File: src/rtl/mem_arbiter.sv
// mem_arbiter: shares one single-ported, synchronous-read 4x9 BRAM between
// two requesters. At most one access is granted per cycle; read data comes
// back one cycle later and is steered to whichever port issued the read.
module mem_arbiter #(
    parameter int ADDR_WIDTH   = 14,
    parameter bit FIXED_PRIO_A = 1'b0
) (
    input  logic                  clk,
    input  logic                  rst,

    input  logic                  a_req,
    input  logic                  a_write,
    input  logic [3:0]            a_wmask,
    input  logic [31:0]           a_wdata,
    input  logic                  a_wgrubby,
    input  logic [ADDR_WIDTH-1:0] a_addr,
    output logic                  a_gnt,
    output logic                  a_rvalid,
    output logic [31:0]           a_rdata,
    output logic                  a_rgrubby,

    input  logic                  b_req,
    input  logic                  b_write,
    input  logic [3:0]            b_wmask,
    input  logic [31:0]           b_wdata,
    input  logic                  b_wgrubby,
    input  logic [ADDR_WIDTH-1:0] b_addr,
    output logic                  b_gnt,
    output logic                  b_rvalid,
    output logic [31:0]           b_rdata,
    output logic                  b_rgrubby,

    output logic                  mem_write,
    output logic [3:0]            mem_wmask,
    output logic [31:0]           mem_wdata,
    output logic                  mem_wgrubby,
    output logic [ADDR_WIDTH-1:0] mem_addr,
    input  logic [31:0]           mem_rdata,
    input  logic                  mem_rgrubby
);

    // One port's memory command, bundled so the grant mux is a single select.
    typedef struct packed {
        logic                  write;
        logic [3:0]            wmask;
        logic [31:0]           wdata;
        logic                  wgrubby;
        logic [ADDR_WIDTH-1:0] addr;
    } cmd_t;

    cmd_t                  a_cmd, b_cmd, sel_cmd;
    logic                  gnt_any;
    logic                  last_b;
    logic                  rsp_a, rsp_b;
    logic [ADDR_WIDTH-1:0] hold_addr;

    assign a_cmd = '{write: a_write, wmask: a_wmask, wdata: a_wdata,
                     wgrubby: a_wgrubby, addr: a_addr};
    assign b_cmd = '{write: b_write, wmask: b_wmask, wdata: b_wdata,
                     wgrubby: b_wgrubby, addr: b_addr};

    // Grant: A wins alone, under fixed priority, or when B had the last turn;
    // B takes any request A does not. Depends only on req and state, never
    // on returning read data.
    always_comb begin
        a_gnt   = a_req & (~b_req | FIXED_PRIO_A | last_b);
        b_gnt   = b_req & ~a_gnt;
        gnt_any = a_gnt | b_gnt;
        sel_cmd = b_gnt ? b_cmd : a_cmd;
    end

    // Memory command: granted port's fields, or a quiet bus that keeps the
    // previous address so the BRAM output does not change while idle.
    always_comb begin
        mem_write   = 1'b0;
        mem_wmask   = 4'b0;
        mem_wdata   = 32'b0;
        mem_wgrubby = 1'b0;
        mem_addr    = hold_addr;
        if (gnt_any) begin
            // A zero mask is treated as no write at all, not a grubby-only write.
            mem_write   = sel_cmd.write & (|sel_cmd.wmask);
            mem_wmask   = sel_cmd.wmask;
            mem_wdata   = sel_cmd.wdata;
            mem_wgrubby = sel_cmd.wgrubby;
            mem_addr    = sel_cmd.addr;
        end
    end

    // Arbitration history, read-response tracking and the held address.
    always_ff @(posedge clk) begin
        if (rst) begin
            last_b    <= 1'b1;
            rsp_a     <= 1'b0;
            rsp_b     <= 1'b0;
            hold_addr <= '0;
        end else begin
            if (gnt_any)
                last_b <= b_gnt;
            rsp_a     <= a_gnt & ~a_write;
            rsp_b     <= b_gnt & ~b_write;
            hold_addr <= mem_addr;
        end
    end

    // Read data is broadcast; valid and the tag qualify which port owns it.
    always_comb begin
        a_rvalid  = rsp_a;
        b_rvalid  = rsp_b;
        a_rdata   = mem_rdata;
        b_rdata   = mem_rdata;
        a_rgrubby = mem_rgrubby & rsp_a;
        b_rgrubby = mem_rgrubby & rsp_b;
    end

endmodule

File: config.mk
export PLATFORM = ihp-sg13g2
export DESIGN_NAME = mem_arbiter
export DESIGN_NICKNAME = d
export VERILOG_FILES = /design/src/rtl/mem_arbiter.sv
export SDC_FILE = /design/constraint.sdc
export NUM_CORES = 1
export LEC_CHECK = 0
export BUFFER_PORTS_ARGS = -buffer_cell sg13g2_buf_2
export CORE_UTILIZATION = 35
export CTS_CLUSTER_DIAMETER = 60
export DETAILED_ROUTE_END_ITERATION = 6
export HOLD_SLACK_MARGIN = 0.06
export PLACE_DENSITY = 0.84
export SETUP_SLACK_MARGIN = 0.15
export SYNTH_ARGS = -nofsm -noshare
export SYNTH_HDL_FRONTEND = slang
export SYNTH_SLANG_ARGS = --single-unit
File: constraint.sdc
create_clock -name clk -period 1.1 [get_ports clk]
set_input_delay 0 -clock clk [delete_from_list [all_inputs] [get_ports clk]]
set_output_delay 0 -clock clk [all_outputs]
set_load 0.05 [all_outputs]
* Word level (Yosys, flattened, before mapping)
Cells that the tools add are included.
** Storage, ports and cells
- Bits in registers :: 17
- Input bits :: 141
- Output and inout port bits :: 122
- Logic and storage cells :: 24
** Operators by class
- Mux-type cells :: 6
- Bitwise gates (word level) :: 13
- Reductions and logical operators :: 1
** Operators by type and width (count)
- $mux W52 :: 1
- $mux W32 :: 1
- $mux W14 :: 1
- $and A1 B1 Y1 :: 7
- $mux W4 :: 1
- $not A1 Y1 :: 4
- $reduce_or A4 Y1 :: 1
- $mux W1 :: 2
- $or A1 B1 Y1 :: 2

* Logic depth before layout (Yosys ltp)
Gate-level depths: netlist of the first run.
- Depth in word-level cells :: 9
- Mapped depth :: 7
- Mapped depth without buffers :: 4

* Worst setup path before layout of the first run
No wires, ideal clock.
- Kind :: reg-to-output
- Start :: register last_b
- End :: output mem_write
- Slack :: 0.080 ns
- Cell stages (with the launch flop) :: 8
- Data required time :: 1.100 ns
- Arrival time :: 1.020 ns
- Buffers on the path :: 3
- Path through :: dfrbpq_1 buf_8 nand2b_1 and2_1 buf_2 buf_8 nand2_1 o21ai_1
** Between the ends
- Word-level cells in the longest chain between the ends :: 8
- Elaborated cells between the ends (all ways) :: 9
- Classes of those cells :: mux (2); bitwise (6); reduce/logical (1)
** Ends and longest elaborated chain
- start, declared :: line 53 : logic last_b;
- start signal, assigned :: line 99 : last_b <= b_gnt;
- $or A1 B1 Y1 * :: line 66 : a_gnt = a_req & (~b_req | FIXED_PRIO_A | last_b);
- $and A1 B1 Y1 * :: line 66
- $not A1 Y1 :: line 67 : b_gnt = b_req & ~a_gnt;
- $and A1 B1 Y1 :: line 67
- $mux W52 :: line 69 : sel_cmd = b_gnt ? b_cmd : a_cmd;
- $reduce_or A4 Y1 :: line 82 : mem_write = sel_cmd.write & (|sel_cmd.wmask);
- $and A1 B1 Y1 :: line 82
- $mux W1 * :: line 80 : if (gnt_any) begin
- end, declared :: line 33 : output logic mem_write,
Every way passes the cells marked *; elsewhere a longest branch is shown, timed or not.

* Final worst setup path of the first run
- Start :: register last_b
- End :: output mem_wdata[18]
** Between the ends
- Word-level cells in the longest chain between the ends :: 6
- Elaborated cells between the ends (all ways) :: 7
- Classes of those cells :: mux (2); bitwise (5)
** Ends and longest elaborated chain
- $or A1 B1 Y1 * :: line 66
- $and A1 B1 Y1 * :: line 66
- $not A1 Y1 :: line 67
- $and A1 B1 Y1 :: line 67
- $mux W52 or $or A1 B1 Y1 (tied branches) :: line 69, 68
- $mux W32 * :: line 80
- end, declared :: line 35 : output logic [31:0] mem_wdata,
Marked as above.

==> summary.md, run 1 <==
| Metric | Value |
|---|---|
| R2R cell count | `7` |
| Critical Path Sink Type | `output port` |
| Setup TNS | `-0.130 ns` |
| Hold EP | `hold_addr[9]` |
| Wirelength, routed | `roughly 17,000 µm` |
| Crit path max fanout | `7` |
| CP required | `roughly 1.1 ns` |
| Die ar. | `about 0.017 mm²` |
| Hold path cells | `3` |
| Setup ws final | `-0.0294 ns` |
| Slew margin rel. | `0.810` |
| Mapped Cells | `approximately 270` |
| First-pass GRT wire length | `approximately 22,000 µm` |
| Critical R2R Capture | `hold_addr[0]` |
| Pin count of the biggest net entering global routing | `9` |
| Nets | `just over 600` |
| H-tree levels | `2` |
| Vias per cell | `approximately 6.2` |
| Clk_skew | `~0.0028 ns` |
| R2R Path Start | `last_b` |
| DRT Pass-1 Iters | `5` |
| Tmin final | `1.13 ns` |
| Final Hold Vio Count | `0` |
| Register area share after synthesis | `0.267` |
| Final setup vio count | `9` |
| Num tapcells | `0` |
| Drt drc | `0` |
| Max-fanout violation count | `0` |
| Max Slew Vio Count | `0` |
| Period utilisation layout | `1.03` |
| Fillers | `between 300 and 400` |
| Clk pin slew, worst setup/hold paths | `0.04 ns` |
| Port Buffers | `roughly 170` |
| GP Congestion | `just under 0.6` |
| CP Launch Type | `flip-flop` |
| Vias | `2,925` |
| CTS tree | `built` |
| Rows | `24` |
| Die height | `129 µm` |
| Register area | `835 µm²` |
| Initial Utilization | `0.366` |
| Area of the mapped netlist | `0.00312 mm²` |
| VDD IR max | `a little under 4000 µV` |
| CTS Sinks | `17` |
| Layout cell share with drive strength beyond 1 | `0.473` |
| Worst min path class | `primary input to flip-flop` |
| Power Dens Cells | `~450 mW/mm²` |
| Worst R2R Setup Slack | `around 0.08 ns` |
| Diodes inserted | `0` |
| Total power | `2.85 mW` |
| Pin slew with the least headroom to its limit | `roughly 0.48 ns` |
| Area growth syn-to-layout | `102%` |
| Failing checks | `setup timing` |
| Core ar. | `around 0.0085 mm²` |
| Arr. time, crit path | `1.13 ns` |
| Routed length per placed instance | `37.1 µm` |
| Yosys cell types | `20` |
| Avg Cell Area, Syn | `11.8 µm²` |
| Achievable Freq | `885 MHz` |
| Max Root-Sink Buffers | `2` |
| Min Hold Slack | `0.0923 ns` |
| Root Driver | `buf_4` |
| Post-DP HPWL | `between 9000 and 10,000 µm` |
| RSZ-0062 raised after global routing | `yes` |
| Leakage Power | `230 nW` |
| Seq cells post-synth | `17` |
| Status | `finished, violations left` |
| Area of the multi-input gates | `around 0.0014 mm²` |
| Antenna-violating nets left | `0` |
| Hold path start | `b_addr[9]` |
| MaxCap Viol Count | `0` |
| Die width | `129 µm` |
| Syn. warnings | `1` |
| IO Pins | `263` |
| Worst-Skew Late Latency | `~0.19 ns` |
| Crit Path Category | `flip-flop to output port` |
| Iteration-0 DRC Markers | `approximately 360` |
| Initial antenna violation count | `0` |
| Vias in the first global route | `approximately 2.6k` |
| Number of CTS-inserted buffers | `5` |
| Gr ovfl total | `0` |
| Tot GR Track Use | `0.124` |
==> routing by layer <==
metal | global-route usage | wire (µm)
Metal2 | 0.356 | 9150
Metal3 | 0.147 | 5800
Metal4 | 0.0206 | 2510
Metal5 | 0 | 24
==> sequential cells by signal, indices dropped and copies added (netlist names) <==
| name | cells |
|---|---|
| a_rvalid | 1 |
| b_rvalid | 1 |
| hold_addr | 14 |
| last_b | 1 |
==> kinds of logic (layout without fill, tap and decap cells) <==
group | after synthesis | in the layout | share of synthesized area
muxes | 14 | 14 | 0.0814
buffers and inverters | 122 | 312 | 0.304
DFF | 17 | 17 | 0.267
other | 1 | 17 | 0.00233
and+or+nand+nor | 42 | 42 | 0.116
AOI/OAI and AO/OA | 69 | 69 | 0.230
==> cells in the mapped netlist (all sizes together) <==
cell type	number	area (µm²)
inv	39	212
nor4	1	10.9
buf	83	737
dfrbpq	17	833
or4	1	14.5
nor3	1	9.07
a22oi	51	553
nand2b	2	18.1
nor2	1	7.26
tiehi	1	7.26
a21oi	16	145
o21ai	2	18.1
nand2	16	120
and2	5	45.4
nand3	15	136
mux2	14	254
==> cell type report <==
cell class	instances	area share
clock buffer	5	0.0115
tie	17	0.0195
sequential	17	0.132
inverter	39	0.0365
timing repair buffer	265	0.577
clock inverter	3	0.00258
multi-input combinational	125	0.221
==> worst max path at each step <==
| stage | start | to | slack, ns | cells after the start |
|---|---|---|---|---|
| 2_1_floorplan | last_b | mem_write | 0.11 | 7 |
| 4_1_cts | last_b | mem_addr[0] | 0.06 | 6 |
| 6_report | last_b | mem_wdata[18] | -0.03 | 7 |
| 3_3_place_gp | a_req | hold_addr[4] | 0.14 | 6 |
| 5_1_grt | last_b | mem_wdata[9] | -0.15 | 7 |
| 3_5_place_dp | a_req | mem_addr[0] | 0.06 | 7 |
==> stage by stage <==
stage / utilization / instance area [µm²] / std cells / setup WS [ns]
2_1_floorplan: - / 3280 / 281 / 0.106
3_3_place_gp: 0.501 / 4270 / 390 / 0.139
3_5_place_dp: 0.501 / 4270 / 390 / 0.0553
4_1_cts: 0.700 / 5980 / 459 / 0.0620
5_1_grt: 0.740 / 6320 / 471 / -0.148
6_report: 0.740 / 6320 / 471 / -0.0294
==> worst max-delay path, cell delays in order, from the launching register on <==
cell	delay, ns
dfrbpq_2	0.21
nand2b_1	0.09
and2_2	0.15
buf_4	0.13
buf_2	0.10
a22oi_1	0.09
inv_1	0.07
buf_8	0.10
==> where the power goes <==
group          internal [mW]  switching (mW)
clock network          0.175           0.166
logic                  0.697           0.913
registers              0.886          0.0110
total                   1.76            1.09
==> repair_timing <==
item | CTS | global route
gates resized for setup | 110 | 43
setup endpoints to repair | 57 | 57
hold endpoints to repair | 81 | 0
setup buffers | 11 | 12
hold buffers | 50 | 0
pin swaps | 31 | 33
==> layout by cell type (no fill, tap or decap) <==
cell           netlist  routed
and2_1               5       3
buf_4                1      21
inv_2                0      10
buf_1               68      25
nor4_1               1       1
and2_2               0       2
nand2b_1             2       2
mux2_1              14      14
nand2_1             15       7
buf_16               0       3
dfrbpq_1            17      16
nand2_2              1       9
nand3_1             15      15
or4_1                1       1
a22oi_1             51      51
a21oi_1             16      10
tiehi                1      17
buf_8                7      50
buf_2                7     121
nor2_1               1       1
o21ai_1              2       2
dfrbpq_2             0       1
inv_1               39      32
dlygate4sd3_1        0      50
a21oi_2              0       6
nor3_1               1       1
Note: power is estimated with default switching activity, not from simulation.
==> inputs of run 2 (changes only) <==
--- a/config.mk
+++ b/config.mk
@@ -5,12 +5,13 @@
 export SDC_FILE = /design/constraint.sdc
 export NUM_CORES = 1
 export LEC_CHECK = 0
+export ABC_AREA = 1
 export BUFFER_PORTS_ARGS = -buffer_cell sg13g2_buf_2
 export CORE_UTILIZATION = 35
 export CTS_CLUSTER_DIAMETER = 60
 export DETAILED_ROUTE_END_ITERATION = 6
 export HOLD_SLACK_MARGIN = 0.06
-export PLACE_DENSITY = 0.84
+export PLACE_DENSITY = 0.83
 export SETUP_SLACK_MARGIN = 0.15
 export SYNTH_ARGS = -nofsm -noshare
 export SYNTH_HDL_FRONTEND = slang
==> run 2 against run 1 <==
The run now ends clean. Sequential power decreased by 0.7%. Worst setup slack improved by 0.032 ns. Critical path type unchanged. Clock-buffer cell count unchanged. Register-to-register slack got worse by 0.04 ns. First-iteration DRC count decreased by 59%. Largest power group unchanged.
==> summary.md, run 2 <==
| Metric | Value |
|---|---|
| Clk_skew | `0.00379 ns` |
| Critical Path Sink Type | `output port` |
| Rows | `24` |
| Worst R2R Setup Slack | `~0.040 ns` |
| Wirelength, routed | `~15,000 µm` |
| CP required | `1.10 ns` |
| Avg Cell Area, Syn | `10.1 µm²` |
| Metal3 wire len | `between 6000 and 7000 µm` |
| Max FFs per register | `14` |
| Port Buffers | `between 150 and 200` |
| Cell mode on critical path | `buf_8` |
| Drt drc | `0` |
| Arr. time, crit path | `1.10 ns` |
| Status | `finished, final reports clean` |
| Synth top area cells | `dfrbpq_1 (26%), nand2_1 (15%), buf_1 (15%), o21ai_1 (12%), inv_1 (9.2%)` |
| Nets | `around 650` |
| Utilization after layout | `0.721` |
| Die height | `~130 µm` |
| Setup ws final | `approximately 0.0027 ns` |
| Metal2 WL | `7470 µm` |
| GP Congestion | `approximately 0.60` |
| DRT Pass-1 Iters | `4` |
| Post-DP HPWL | `8950 µm` |
| Antenna-violating nets left | `0` |
| Max Root-Sink Buffers | `2` |
| Core ar. | `about 0.0086 mm²` |
| Area growth syn-to-layout | `94.3%` |
| Cell Area, Placed | `about 0.0043 mm²` |
| Clk pin slew, worst setup/hold paths | `roughly 0.040 ns` |
| Register with the most flip-flops | `hold_addr` |
| H-tree levels | `2` |
| IO Pins | `about 260` |
| Mapped Cells | `between 300 and 400` |
| Vias in the first global route | `2,547` |
| Worst min path class | `primary input to flip-flop` |
| Tmin final | `roughly 1.1 ns` |
| First-pass GRT wire length | `roughly 20,000 µm` |
| Final non-filler cell total | `between 500 and 600` |
| Post-route cell area | `between 0.006 and 0.007 mm²` |
| Num tapcells | `0` |
| Metal4 WL | `~900 µm` |
| Layout cell share with drive strength beyond 1 | `0.479` |
| CTS tree | `built` |
| Commonest cells in the netlist | `nand2_1 (66), buf_1 (65), inv_1 (54)` |
| Register area share after synthesis | `0.260` |
| Syn. warnings | `1` |
| Gr ovfl total | `0` |
| VDD IR max | `approximately 4300 µV` |
| Pin count of the biggest net entering global routing | `9` |
| Slew margin rel. | `0.820` |
| Delay-heaviest family, CP | `buffers and inverters` |
| Yosys cell types | `21` |
| Crit Path Category | `flip-flop to output port` |
| Leakage Power | `approximately 230 nW` |
| Crit path max fanout | `8` |
| Number of CTS-inserted buffers | `5` |
| Final setup vio count | `0` |
| Max-fanout violation count | `0` |
| Achievable Freq | `roughly 900 MHz` |
| CP bufs+invs | `3` |
| Iteration-0 DRC Markers | `between 100 and 150` |
| Power Dens Cells | `about 430 mW/mm²` |
| Min Hold Slack | `0.0845 ns` |
| Vias | `~2.6k` |
| CP Launch Type | `flip-flop` |
| Fillers | `between 300 and 400` |
| RSZ-0062 raised after global routing | `yes` |
| Diodes inserted | `0` |
| Synth top area share | `0.260` |
| Max Slew Vio Count | `0` |
| Vias per cell | `about 5` |
| Cells along the critical path | `a21oi_2 > buf_8 > buf_16 > o21ai_1 > nand2_2 > nor2_2 > nor2b_2 > buf_8` |
| Leading area contributor after synthesis | `dfrbpq_1` |
| Commonest non-fill, non-tap cell in the layout | `buf_2` |
| MaxCap Viol Count | `0` |
| CTS Sinks | `17` |
| Area of the mapped netlist | `approximately 0.0032 mm²` |
| Pre-CTS setup slack | `about 0.11 ns` |
| Cells after DPL | `roughly 440` |
| Slowest-stage cell, CP | `dfrbpq_2` |
| Routed length per placed instance | `between 20 and 30 µm` |
| Final Hold Vio Count | `0` |
| Seq cells post-synth | `17` |
| Worst-Skew Late Latency | `between 0.15 and 0.2 ns` |
| Count leader, synth | `nand2_1` |
| Dominant synthesized flop cell | `dfrbpq_1` |
| Commonest non-fill, non-tap cells in the layout | `buf_2 (118), inv_1 (51), nand2_1 (43)` |
| Tot GR Track Use | `0.108` |
| Period utilisation layout | `0.998` |
| CP max stage delay | `between 0.2 and 0.25 ns` |
| Initial Utilization | `0.371` |
| Pin slew with the least headroom to its limit | `approximately 0.45 ns` |
| Initial antenna violation count | `0` |
| Root Driver | `buf_4` |
| Die ar. | `between 0.015 and 0.02 mm²` |
| Die width | `around 130 µm` |
[run 2: worst reg2reg max path, stage delays in order, from the launching register on]
cell      delay (ns)
dfrbpq_2        0.21
inv_2           0.03
nand2_2         0.03
nand2_2         0.09
buf_8           0.12
buf_2           0.09
nor2b_1         0.08
nand3b_1        0.12
buf_1           0.09
and2_1          0.08
[run 2: metal layers]
| metal | GRT usage | part of all wire |
|---|---|---|
| Metal2 | 0.267 | 0.50 |
| Metal3 | 0.170 | 0.44 |
| Metal4 | 0.00822 | 0.061 |
| Metal5 | 0 | 0 |
[run 2: repair_timing]
item / CTS / global route
gates resized for setup: 109 / 55
endpoints found under the hold margin: 72 / 0
setup buffers: 10 / 11
hold buffers: 35 / 0
pin swaps: 11 / 17
endpoints found under the setup margin: 55 / 62
[run 2: power breakdown]
group	internal, mW	switching [mW]
clock	0.175	0.149
sequential	0.881	0.00913
combinational	0.623	0.860
[run 2: path summary, 6_finish.rpt]
kind         startpoint            end  depth (start not counted)
max              last_b      mem_write                          8
min           a_addr[4]   hold_addr[4]                          4
max reg2reg      last_b  hold_addr[11]                          9
min reg2reg      last_b         last_b                          2
[run 2: logic make-up (layout without fill, tap and decap cells)]
group | after synthesis | in the layout | share of synthesized area
other | 1 | 17 | 0.00227
DFF | 17 | 17 | 0.260
and+or+nand+nor | 125 | 125 | 0.319
buffers and inverters | 132 | 306 | 0.298
AOI/OAI and AO/OA | 42 | 42 | 0.121
[run 2: final cells by class]
type	instances	area, µm²	share of cell area
clock buffers	5	72.6	0.0117
clock inverters	3	16.3	0.00263
inverters	55	327	0.0525
multi-input cells	167	1540	0.247
flip-flops and latches	17	835	0.134
tie cells	17	123	0.0198
repair buffers	243	3310	0.532
[run 2: per-stage QoR]
step,TNS [ns],power (mW)
after CTS,0,2.54
final,0,2.70
after global placement,0,1.71
after global routing,-0.720,2.80
after floorplan,0,1.68
after detailed placement,0,1.72
==> inputs of run 3 (changes only) <==
--- a/config.mk
+++ b/config.mk
@@ -7,11 +7,12 @@
 export LEC_CHECK = 0
 export ABC_AREA = 1
 export BUFFER_PORTS_ARGS = -buffer_cell sg13g2_buf_2
-export CORE_UTILIZATION = 35
+export CORE_UTILIZATION = 32
 export CTS_CLUSTER_DIAMETER = 60
 export DETAILED_ROUTE_END_ITERATION = 6
 export HOLD_SLACK_MARGIN = 0.06
-export PLACE_DENSITY = 0.83
+export PLACE_DENSITY = 0.8
+export RECOVER_POWER = 50
 export SETUP_SLACK_MARGIN = 0.15
 export SYNTH_ARGS = -nofsm -noshare
 export SYNTH_HDL_FRONTEND = slang
==> constraint.sdc (replaced) <==
create_clock -name clk -period 0.9 [get_ports clk]
set_input_delay 0 -clock clk [delete_from_list [all_inputs] [get_ports clk]]
set_output_delay 0 -clock clk [all_outputs]
set_load 0.05 [all_outputs]
==> run 3 against run 2 <==
The run now ends with setup timing unresolved. Utilization is 7.5 points lower. Sequential power is 22% higher. Sequential share of layout area is 0.19 points lower. Global-route usage is 1.1 points lower. Routed wire length is 8.9% lower. Non-clock buffer count is 13 higher. Final cell count is 2.6% higher. Critical path depth stayed put. Clock power is 23% higher. Cell area is 1.4% higher. Combinational power is 22% higher. Highest routed layer is now Metal5.
==> summary.md, run 3 (synthesized netlist as in run 2, its figures left out) <==
| Metric | Value |
|---|---|
| Status | `finished, violations left` |
| Failing checks | `setup timing` |
| Diodes inserted | `0` |
| Area growth syn-to-layout | `97.0%` |
| Tmin final | `approximately 1.1 ns` |
| Total power | `roughly 3.3 mW` |
| RSZ-0062 raised after global routing | `yes` |
| CTS Sinks | `17` |
| Commonest non-fill, non-tap cell in the layout | `buf_2` |
| Power Dens Cells | `522 mW/mm²` |
| Leakage Power | `around 290 nW` |
| DRT Pass-1 Iters | `4` |
| Die ar. | `between 0.015 and 0.02 mm²` |
| CP Launch Type | `flip-flop` |
| Arr. time, crit path | `about 1.1 ns` |
| Worst-Skew Late Latency | `between 0.15 and 0.2 ns` |
| Crit Path Category | `flip-flop to output port` |
| Drt drc | `0` |
| Max Slew Vio Count | `0` |
| Worst min path class | `primary input to flip-flop` |
| Tot GR Track Use | `0.0965` |
| Final non-filler cell total | `520` |
| Pin count of the biggest net entering global routing | `9` |
| Vias per cell | `4.93` |
| Critical Path Sink Type | `output port` |
| Rows | `26` |
| Pin slew with the least headroom to its limit | `about 0.44 ns` |
| Cells along the critical path | `a21oi_2 > buf_8 > nand2b_1 > nand2_2 > nand2_1 > nor2_2 > nor2b_2 > buf_8` |
| Nets | `660` |
| Die height | `about 140 µm` |
| First-pass GRT wire length | `about 19,000 µm` |
| Cells after DPL | `around 450` |
| Vias in the first global route | `approximately 2.6k` |
| Critical path depth | `8` |
| H-tree levels | `2` |
| Gr ovfl total | `0` |
| Post-DP HPWL | `around 8900 µm` |
| Achievable Freq | `about 900 MHz` |
| R2R cell count | `9` |
| IO Pins | `approximately 260` |
| CP required | `about 0.90 ns` |
| Vias | `2,561` |
| GP Congestion | `~0.6` |
| Num tapcells | `0` |
| Routed length per placed instance | `26.1 µm` |
| Delay-heaviest family, CP | `simple AND/OR/NAND/NOR gates` |
| CP bufs+invs | `2` |
| Fillers | `between 400 and 500` |
| Slew margin rel. | `0.823` |
| Core ar. | `around 0.0098 mm²` |
| Max Root-Sink Buffers | `2` |
| VDD IR max | `4720 µV` |
| Hold path cells | `4` |
| CTS tree | `built` |
| Register area | `about 830 µm²` |
| MaxCap Viol Count | `0` |
| Crit path max fanout | `7` |
| Wirelength, routed | `about 14,000 µm` |
| Final setup vio count | `64` |
| Commonest non-fill, non-tap cells in the layout | `buf_2 (122), inv_1 (51), buf_4 (43)` |
| Max-fanout violation count | `0` |
| Iteration-0 DRC Markers | `approximately 160` |
| Port Buffers | `between 150 and 200` |
| Final Hold Vio Count | `0` |
| Max FFs per register | `14` |
| Root Driver | `buf_4` |
| Layout cell share with drive strength beyond 1 | `0.487` |
| Worst R2R Setup Slack | `-0.13 ns` |
| Initial antenna violation count | `0` |
| Area of the multi-input gates | `approximately 0.0016 mm²` |
| Die width | `~140 µm` |
| Register with the most flip-flops | `hold_addr` |
| CP max stage delay | `0.20 ns` |
| Cell mode on critical path | `buf_8` |
| Period utilisation layout | `1.24` |
| Setup ws final | `-0.214 ns` |
| Clk_skew | `between 0.003 and 0.004 ns` |
| Number of CTS-inserted buffers | `5` |
| Slowest-stage cell, CP | `dfrbpq_2` |
| Antenna-violating nets left | `0` |
| Clk pin slew, worst setup/hold paths | `~0.040 ns` |
| Initial Utilization | `0.328` |
[run 3: worst paths after layout]
| kind | endpoint | startpoint |
|---|---|---|
| setup / recovery | mem_write | last_b |
| hold / removal | hold_addr[5] | a_addr[5] |
| setup reg to reg | hold_addr[0] | last_b |
| hold reg to reg | last_b | last_b |
[run 3: repair_timing]
| item | in CTS | in global routing |
|---|---|---|
| pin swaps | 5 | 12 |
| setup endpoints to repair | 69 | 70 |
| setup buffers | 14 | 13 |
| gates resized for setup | 114 | 37 |
| hold buffers | 36 | 0 |
| hold endpoints to repair | 72 | 0 |
[run 3: area by class of cell]
type,count,share of cell area
clock inverters,3,0.00259
flip-flops and latches,17,0.132
clock buffers,5,0.0115
tie cells,17,0.0196
repair buffers,256,0.537
multi-input cells,167,0.247
inverters,55,0.0501
[run 3: tightest hold or removal path, cell delays in order]
cell     delay, ns
buf_2         0.06
nor2b_1       0.07
nor2_2        0.08
nor2_2        0.03
[run 3: metal layers]
| metal | wire [µm] | part of all wire | global-route usage |
|---|---|---|---|
| Metal5 | 5 | 0.00037 | 0 |
| Metal2 | 7740 | 0.57 | 0.261 |
| Metal4 | 611 | 0.045 | 0.00830 |
| Metal3 | 5220 | 0.38 | 0.133 |
[run 3: where the power goes]
group | switching (mW) | internal [mW]
Combinational | 1.03 | 0.768
Sequential | 0.0101 | 1.08
Clock | 0.186 | 0.214
Total | 1.23 | 2.06
[run 3: stage by stage]
stage                     setup WS, ns  utilization  cell area, µm²  hold WS [ns]  TNS [ns]
after global placement         0.00312        0.459            4480      0.000269         0
after detailed placement       -0.0370        0.459            4480      0.000269    -0.197
after CTS                       -0.174        0.613            5990        0.0851     -7.52
after global routing            -0.285        0.646            6310         0.105    -13.87
after floorplan                 -0.189            -            3380        0.0587     -2.61
final                           -0.214        0.646            6310        0.0887     -8.88
